$ cat src/rtl/itlb_pkg.sv
// Shared types and constants for the instruction TLB.
// Contents:
//   pte_t            Sv32 leaf PTE as returned by the L2 TLB walker
//   itlb_4kb_entry_t 4KB-page array entry {tag, PPN, U, X, A, valid}
//   itlb_4mb_entry_t 4MB-page array entry {tag, PPN1, U, X, A, valid}
//   miss_state_t     miss FSM states
package itlb_pkg;

    localparam int unsigned ITLB_4KBPAGE_ENTRIES = 32;
    localparam int unsigned ITLB_4KBPAGE_ASSOC   = 2;
    localparam int unsigned ITLB_4KBPAGE_SETS    = ITLB_4KBPAGE_ENTRIES / ITLB_4KBPAGE_ASSOC;
    localparam int unsigned ITLB_4MBPAGE_ENTRIES = 4;

    // 4KB: index VPN[3:0], tag VPN[19:4]. 4MB: index VPN[11:10], tag VPN[19:12].
    localparam int unsigned ITLB_4KB_INDEX_W = 4;
    localparam int unsigned ITLB_4KB_TAG_W   = 16;
    localparam int unsigned ITLB_4MB_INDEX_W = 2;
    localparam int unsigned ITLB_4MB_TAG_W   = 8;

    typedef struct packed {
        logic [11:0] ppn1;
        logic [9:0]  ppn0;
        logic [1:0]  rsw;
        logic        d;
        logic        a;
        logic        g;
        logic        u;
        logic        x;
        logic        w;
        logic        r;
        logic        v;
    } pte_t;

    typedef struct packed {
        logic [ITLB_4KB_TAG_W-1:0] tag;
        logic [21:0]               ppn;
        logic                      u;
        logic                      x;
        logic                      a;
        logic                      valid;
    } itlb_4kb_entry_t;

    typedef struct packed {
        logic [ITLB_4MB_TAG_W-1:0] tag;
        logic [11:0]               ppn1;
        logic                      u;
        logic                      x;
        logic                      a;
        logic                      valid;
    } itlb_4mb_entry_t;

    typedef enum logic [1:0] {
        StIdle,
        StReq,
        StWait
    } miss_state_t;

endpackage

$ cat src/rtl/itlb_miss_fsm.sv
// Single-outstanding miss handler between the ITLB and the L2 TLB.
// Holds the in-flight VPN, the discard flag for walks overtaken by a flush,
// and the one-entry fault record for walks that returned a page fault.
// Ports:
//   CLK, nRST            clock, synchronous active-low reset
//   lookup_miss/_vpn     lookup missed (no array or fault-record hit) and its VPN
//   flush_valid          sfence.vma
//   miss_req_*           walk request handshake to l2_tlb
//   miss_resp_*          walk result pulse from l2_tlb
//   fill_valid/_vpn      write the returned PTE into the arrays this cycle
//   fault_valid/_vpn     fault record contents
module itlb_miss_fsm
    import itlb_pkg::*;
(
    input  logic        CLK,
    input  logic        nRST,
    input  logic        lookup_miss,
    input  logic [19:0] lookup_vpn,
    input  logic        flush_valid,
    output logic        miss_req_valid,
    output logic [19:0] miss_req_VPN,
    input  logic        miss_req_ready,
    input  logic        miss_resp_valid,
    input  logic        miss_resp_page_fault,
    output logic        fill_valid,
    output logic [19:0] fill_vpn,
    output logic        fault_valid,
    output logic [19:0] fault_vpn
);

    miss_state_t state_q;
    logic        discard_q;

    // A flush in the response cycle wins over the fill.
    assign fill_valid = (state_q == StWait) && miss_resp_valid && !miss_resp_page_fault &&
                        !discard_q && !flush_valid;
    assign fill_vpn   = miss_req_VPN;

    always_ff @(posedge CLK) begin
        if (!nRST) begin
            state_q        <= StIdle;
            discard_q      <= 1'b0;
            miss_req_valid <= 1'b0;
            miss_req_VPN   <= '0;
            fault_valid    <= 1'b0;
            fault_vpn      <= '0;
        end else begin
            if (flush_valid) begin
                fault_valid <= 1'b0;
            end
            case (state_q)
                StIdle: begin
                    if (lookup_miss) begin
                        state_q        <= StReq;
                        miss_req_valid <= 1'b1;
                        miss_req_VPN   <= lookup_vpn;
                        // The missing lookup predates a same-cycle flush; its walk is stale.
                        discard_q      <= flush_valid;
                    end
                end
                StReq: begin
                    if (flush_valid) begin
                        discard_q <= 1'b1;
                    end
                    if (miss_req_ready) begin
                        state_q        <= StWait;
                        miss_req_valid <= 1'b0;
                    end
                end
                StWait: begin
                    if (flush_valid) begin
                        discard_q <= 1'b1;
                    end
                    if (miss_resp_valid) begin
                        state_q   <= StIdle;
                        discard_q <= 1'b0;
                        if (!discard_q && !flush_valid) begin
                            // A fault loads the record; a good fill retires any old one.
                            fault_valid <= miss_resp_page_fault;
                            if (miss_resp_page_fault) begin
                                fault_vpn <= miss_req_VPN;
                            end
                        end
                    end
                end
                default: state_q <= StIdle;
            endcase
        end
    end

endmodule

$ cat src/rtl/itlb.sv
// Instruction TLB: 1-cycle VPN->PPN translation for the fetch path.
// 4KB array: 2-way x 16 sets with 1 LRU bit per set; 4MB array: 4 direct-mapped entries.
// Ports:
//   CLK, nRST         clock, synchronous active-low reset
//   req_*             lookup request (registered, answered next cycle on resp_*)
//   resp_*            response: hit, PPN, instruction page fault
//   miss_req_*        walk request to l2_tlb
//   miss_resp_*       walk result from l2_tlb
//   flush_valid       sfence.vma, invalidate everything
module itlb
    import itlb_pkg::*;
(
    input  logic        CLK,
    input  logic        nRST,
    input  logic        req_valid,
    input  logic [19:0] req_VPN,
    input  logic        req_user_mode,
    output logic        resp_valid,
    output logic        resp_hit,
    output logic [21:0] resp_PPN,
    output logic        resp_page_fault,
    output logic        miss_req_valid,
    output logic [19:0] miss_req_VPN,
    input  logic        miss_req_ready,
    input  logic        miss_resp_valid,
    input  logic [31:0] miss_resp_pte,
    input  logic        miss_resp_superpage,
    input  logic        miss_resp_page_fault,
    input  logic        flush_valid
);

    logic            req_valid_q;
    logic [19:0]     req_vpn_q;
    logic            req_user_q;

    itlb_4kb_entry_t e4k_q [ITLB_4KBPAGE_ASSOC][ITLB_4KBPAGE_SETS];
    logic [ITLB_4KBPAGE_SETS-1:0] lru_q;  // lru_q[set] = way to evict next
    itlb_4mb_entry_t e4m_q [ITLB_4MBPAGE_ENTRIES];

    // Lookup against the registered request.
    logic [ITLB_4KB_INDEX_W-1:0] set_idx;
    logic [ITLB_4MB_INDEX_W-1:0] sp_idx;
    itlb_4kb_entry_t             way0, way1, sel4k;
    itlb_4mb_entry_t             spe;
    logic                        hit0, hit1, hit_4k, hit_sp, any_hit, hit_way;
    logic                        hit_u, hit_x, hit_a, perm_fault, fr_hit, lookup_miss;
    logic [21:0]                 hit_ppn;
    logic                        fault_valid;
    logic [19:0]                 fault_vpn;

    assign set_idx = req_vpn_q[3:0];
    assign sp_idx  = req_vpn_q[11:10];
    assign way0    = e4k_q[0][set_idx];
    assign way1    = e4k_q[1][set_idx];
    assign spe     = e4m_q[sp_idx];
    assign hit0    = way0.valid && (way0.tag == req_vpn_q[19:4]);
    assign hit1    = way1.valid && (way1.tag == req_vpn_q[19:4]);
    assign hit_4k  = hit0 || hit1;
    assign hit_way = !hit0;
    assign sel4k   = hit0 ? way0 : way1;
    assign hit_sp  = spe.valid && (spe.tag == req_vpn_q[19:12]);
    assign any_hit = hit_4k || hit_sp;

    // 4KB wins when both arrays match.
    always_comb begin
        hit_u   = spe.u;
        hit_x   = spe.x;
        hit_a   = spe.a;
        hit_ppn = {spe.ppn1, req_vpn_q[9:0]};
        if (hit_4k) begin
            hit_u   = sel4k.u;
            hit_x   = sel4k.x;
            hit_a   = sel4k.a;
            hit_ppn = sel4k.ppn;
        end
    end

    // Fetch requires X and A, and the U bit must match the privilege exactly.
    assign perm_fault = !hit_x || !hit_a || (req_user_q != hit_u);
    assign fr_hit     = fault_valid && (fault_vpn == req_vpn_q);
    assign lookup_miss = req_valid_q && !any_hit && !fr_hit;

    assign resp_valid      = req_valid_q;
    assign resp_hit        = req_valid_q && any_hit;
    assign resp_page_fault = req_valid_q && (any_hit ? perm_fault : fr_hit);
    assign resp_PPN        = resp_hit ? hit_ppn : '0;

    // Fill path.
    pte_t                        pte;
    logic                        fill_valid;
    logic [19:0]                 fill_vpn;
    logic [ITLB_4KB_INDEX_W-1:0] fill_set;
    logic                        fill_way;
    itlb_4kb_entry_t             new4k;
    itlb_4mb_entry_t             new4m;
    logic                        unused_pte;

    assign pte        = pte_t'(miss_resp_pte);
    assign unused_pte = ^{pte.rsw, pte.d, pte.g, pte.w, pte.r, pte.v};
    assign fill_set   = fill_vpn[3:0];

    always_comb begin
        if (!e4k_q[0][fill_set].valid) begin
            fill_way = 1'b0;
        end else if (!e4k_q[1][fill_set].valid) begin
            fill_way = 1'b1;
        end else begin
            fill_way = lru_q[fill_set];
        end
    end

    assign new4k = '{tag: fill_vpn[19:4], ppn: {pte.ppn1, pte.ppn0},
                     u: pte.u, x: pte.x, a: pte.a, valid: 1'b1};
    assign new4m = '{tag: fill_vpn[19:12], ppn1: pte.ppn1,
                     u: pte.u, x: pte.x, a: pte.a, valid: 1'b1};

    always_ff @(posedge CLK) begin
        if (!nRST) begin
            req_valid_q <= 1'b0;
            req_vpn_q   <= '0;
            req_user_q  <= 1'b0;
            lru_q       <= '0;
            for (int w = 0; w < ITLB_4KBPAGE_ASSOC; w++) begin
                for (int s = 0; s < ITLB_4KBPAGE_SETS; s++) begin
                    e4k_q[w][s] <= '0;
                end
            end
            for (int i = 0; i < ITLB_4MBPAGE_ENTRIES; i++) begin
                e4m_q[i] <= '0;
            end
        end else begin
            req_valid_q <= req_valid;
            req_vpn_q   <= req_VPN;
            req_user_q  <= req_user_mode;
            if (flush_valid) begin
                lru_q <= '0;
                for (int w = 0; w < ITLB_4KBPAGE_ASSOC; w++) begin
                    for (int s = 0; s < ITLB_4KBPAGE_SETS; s++) begin
                        e4k_q[w][s].valid <= 1'b0;
                    end
                end
                for (int i = 0; i < ITLB_4MBPAGE_ENTRIES; i++) begin
                    e4m_q[i].valid <= 1'b0;
                end
            end else begin
                if (req_valid_q && hit_4k && !perm_fault) begin
                    lru_q[set_idx] <= !hit_way;
                end
                // Placed after the hit update so a fill into the same set decides LRU.
                if (fill_valid) begin
                    if (miss_resp_superpage) begin
                        e4m_q[fill_vpn[11:10]] <= new4m;
                    end else begin
                        e4k_q[fill_way][fill_set] <= new4k;
                        lru_q[fill_set]           <= !fill_way;
                    end
                end
            end
        end
    end

    itlb_miss_fsm u_miss_fsm (
        .CLK                  (CLK),
        .nRST                 (nRST),
        .lookup_miss          (lookup_miss),
        .lookup_vpn           (req_vpn_q),
        .flush_valid          (flush_valid),
        .miss_req_valid       (miss_req_valid),
        .miss_req_VPN         (miss_req_VPN),
        .miss_req_ready       (miss_req_ready),
        .miss_resp_valid      (miss_resp_valid),
        .miss_resp_page_fault (miss_resp_page_fault),
        .fill_valid           (fill_valid),
        .fill_vpn             (fill_vpn),
        .fault_valid          (fault_valid),
        .fault_vpn            (fault_vpn)
    );

endmodule

$ cat config.mk
export PLATFORM = ihp-sg13g2
export DESIGN_NAME = itlb
export DESIGN_NICKNAME = d
export VERILOG_FILES = /design/src/rtl/itlb_pkg.sv /design/src/rtl/itlb_miss_fsm.sv /design/src/rtl/itlb.sv
export SDC_FILE = /design/constraint.sdc
export NUM_CORES = 2
export LEC_CHECK = 0
export ABC_AREA = 1
export CAP_MARGIN = 20
export CORE_UTILIZATION = 52
export DETAILED_ROUTE_END_ITERATION = 8
export DONT_BUFFER_PORTS = 1
export PLACE_DENSITY = 0.7
export SYNTH_ARGS = -nofsm -noshare
export SYNTH_HDL_FRONTEND = slang
export SYNTH_SLANG_ARGS = --single-unit
$ cat constraint.sdc
create_clock -name CLK -period 6.49 [get_ports CLK]
set_clock_uncertainty 0.05 [all_clocks]
set_input_delay 0 -clock CLK [delete_from_list [all_inputs] [get_ports CLK]]
set_output_delay 0 -clock CLK [all_outputs]
set_load 0.005 [all_outputs]
==> summary.md <==
| Metric | Value |
|---|---|
| Top delay family on crit path | buffers and inverters |
| Total gr overflow | 0 |
| Hold Crit Depth | 3 |
| Violations in the final reports | max-fanout violations |
| Input/output buffers | 0 |
| Worst skew pair latency | ~450 ps |
| Vias/cell | 6.36 |
| Comb power frac | between 3 and 4% |
| Slew HR | 61.4% |
| Synthesized flop and latch total | 1523 |
| Fillcell total | 12798 |
| Pwr Total | 21800 uW |
| Die area | 287000 sq um |
| Max_cap viols | 0 |
| NetSw | roughly 3500 uW |
| Synthesized cell area | 130000 sq um |
| P_leak | 6.86 uW |
| Detailed-route via count | roughly 63000 |
| CP max FO | 8 |
| Wire length per cell | between 30 and 40 um |
| CTS Buf Count | 240 |
| Die Y | 536 um |
| Ports | roughly 110 |
| Buffers and inverters on the worst path | 11 |
| Largest net degree at the start of global routing | 50 |
| Ys flop type | dfrbpq_1 |
| Total GRT Usage | between 10% and 20% |
| ANT nets after route | 0 |
| Hold Crit Class | in2reg |
| Yosys cell types | 36 |
| CP endpoint kind | output port |
| Root Buffer | buf_16 |
| Iter 0 DRT Violations | about 4700 |
| Critical Path RT | 6440 ps |
| CP dominant cell by count | buf_1 |
| # rows | between 100 and 150 |
| First-pass GRT wire length | 495 mm |
| CORE AREA | 250000 sq um |
| Starting Density | 52.3% |
| Final WL | 343 mm |
| Share of layout cells above drive strength 1 | under 10% |
| Clock Tree Buf Depth | 4 |
| Sequential share of power | 58.6% |
| Worst R2R Setup Slack | 1510 ps |
| Initial antenna violation count | 3 |
| Largest area contributor in the netlist | dfrbpq_1 |
| Layout area overhead | 17.0% |
| CTS H-tree lvls | 5 |
| Reg2reg end | u_miss_fsm.fill_vpn[9] |
| Internal Pwr Total | 18300 uW |
| Clock Sinks | 1523 |
| Minimum clock period after layout | 5510 ps |
| R2R depth | 27 |
| WHS | 143 ps |
| WL Metal2 | 159 mm |
| Pwr per Cell Area | ~140 nW/um^2 |
| Setup TNS | 0 ps |
| WL Metal4 | 21.9 mm |
| Endpoints failing hold | 0 |
| Clock Pin Slew Worst Setup and Hold Paths | about 30 ps |
| Gate Count Post-Synth | slightly below 8000 |
| Critical path's slowest cell | nand2_2 |
| N_taps | 0 |
| Metal3 wire len | between 150 and 200 mm |
| Nets | 10033 |
| Worst hold endpoint | e4k_q[0][469] |
| Post-CTS sizing | 0 |
| Worst VDD drop | slightly below 9 mV |
| Placer congestion estimate | 0.526 |
| Detail Placement HPWL | between 200 and 300 mm |
| Clock share of power | 38.2% |
| Max-slew violations | 0 |
| DRT Pass-1 Iters | 5 |
| Die W | about 540 um |
| Worst-margin pin slew | 968 ps |
| Seq/Total Area, Yosys | 57.2% |
| Switch share | 16.1% |
| Max Clock Freq | 181 MHz |
| Syn. warnings | 1 |
| # DRC | 0 |
| Critical path class | reg2out |
| Top cells by area, synth | dfrbpq_1, o21ai_1, nand2_1, a22oi_1, a21oi_1 |
| Tcrit/Tclk final | 84.9% |
| Hold path startpoint | miss_resp_pte[13] |
| Vias in the first global route | 62277 |
| Max-fanout violation count | 1 |
| RSZ-0062 raised after global routing | false |
| CP max stage delay | 430 ps |
| Reg2Reg Launch Point | req_vpn_q[0] |
| Critical Path AT | 5460 ps |
| Synth top area share | 57.2% |
| CP startpoint kind | flip-flop |
| Avg Inst Size Synth | 16.4 sq um |
| CTS tree | done |
| Status | finished, violations left |
| Final Setup Violations | 0 |
==> stage by stage <==
step / util, % / setup slack (ps) / instances / instance area, sq um
final: 61.2 / 978 / 9977 / 153000
after floorplan: - / 4130 / 9479 / 141000
after CTS: 61.1 / 914 / 9961 / 152000
after global routing: 61.2 / 469 / 9975 / 153000
after detailed placement: 56.0 / 1530 / 9617 / 140000
after global placement: 56.0 / 1580 / 9617 / 140000
==> logic make-up (layout without fill, tap and decap cells) <==
kind of cell / Yosys count / count (layout) / share of synthesized area (%)
simple gates: 2768 / 2768 / 16.3
xor+xnor: 16 / 16 / 0.178
compound gates: 2554 / 2554 / 18.6
flops: 1523 / 1523 / 57.2
buf+inv: 1095 / 1588 / 7.71
other cells: 1 / 1528 / 0.00557
==> power by group through the flow <==
stage	combinational (uW)	clock [uW]	sequential [uW]
finish	709	8320	12800
global route	768	8610	12800
CTS	671	8270	12800
detailed placement	618	0	12900
global placement	615	0	12900
floorplan	452	0	12800
==> worst max path at each step <==
stage	from	end	slack [ps]	cells after the start
2_1_floorplan	req_vpn_q[1]	lru_q[9]	4130	29
3_3_place_gp	req_vpn_q[0]	resp_PPN[1]	1580	27
6_report	req_vpn_q[0]	resp_PPN[1]	980	25
5_1_grt	req_vpn_q[0]	resp_PPN[1]	470	25
3_5_place_dp	req_vpn_q[0]	resp_PPN[1]	1530	25
4_1_cts	req_vpn_q[0]	resp_PPN[1]	910	25
==> tightest hold or removal path: stages <==
cell           delay [ps]
dlygate4sd3_1         390
inv_1                 120
o21ai_1                90
==> what timing repair did <==
action,in CTS,in global routing
hold buffers,102,3
setup buffers,0,0
setup endpoints to repair,0,0
endpoints found under the hold margin,812,4
==> routing by layer <==
metal	part of all wire, %	global-route usage [%]
Metal2	46	33.9
Metal3	47	25.5
Metal4	6.4	0.862
Metal5	0.16	0.0247
==> area by class of cell <==
type,instances,area (sq um),share of cell area [%]
flip-flops and latches,1523,74600,48.9
multi-input cells,5338,45700,30.0
tie cells,1523,11100,7.24
clock buffers,242,11000,7.19
repair buffers,1031,8440,5.53
inverters,315,1770,1.16
diodes,5,27.2,0.0178
==> sequential cells by signal, indices dropped and copies added (netlist names) <==
name,cells
e4k_q,1344
e4m_q,96
req_vpn_q,20
u_miss_fsm.fault_vpn,20
u_miss_fsm.fill_vpn,20
lru_q,16
u_miss_fsm.state_q,2
req_user_q,1
resp_valid,1
u_miss_fsm.discard_q,1
u_miss_fsm.fault_valid,1
u_miss_fsm.miss_req_valid,1
==> placed cells by master (no fill, tap or decap), types with 6 or more instances in the layout <==
cell	instances
nor2_2	87
inv_2	12
dfrbpq_1	1523
nor2_1	373
nor3_1	17
buf_16	242
nand2_1	1989
nand2b_1	16
nand3_1	131
buf_1	922
o21ai_1	1608
a21o_1	21
a21oi_1	399
nor2b_1	15
nor3_2	7
tiehi	1523
inv_1	299
or4_1	6
nand2_2	48
xnor2_1	13
nand4_1	9
a22oi_1	523
nor4_1	58
dlygate4sd3_1	105
==> synth_stat cells, drive strengths merged (16+ instances only) <==
| library cell | number |
|---|---|
| a21o | 21 |
| a21oi | 401 |
| a22oi | 523 |
| buf | 780 |
| dfrbpq | 1523 |
| inv | 315 |
| nand2 | 2037 |
| nand2b | 16 |
| nand3 | 131 |
| nor2 | 460 |
| nor2b | 16 |
| nor3 | 24 |
| nor4 | 58 |
| o21ai | 1608 |
(Power assumes the default switching activity.)
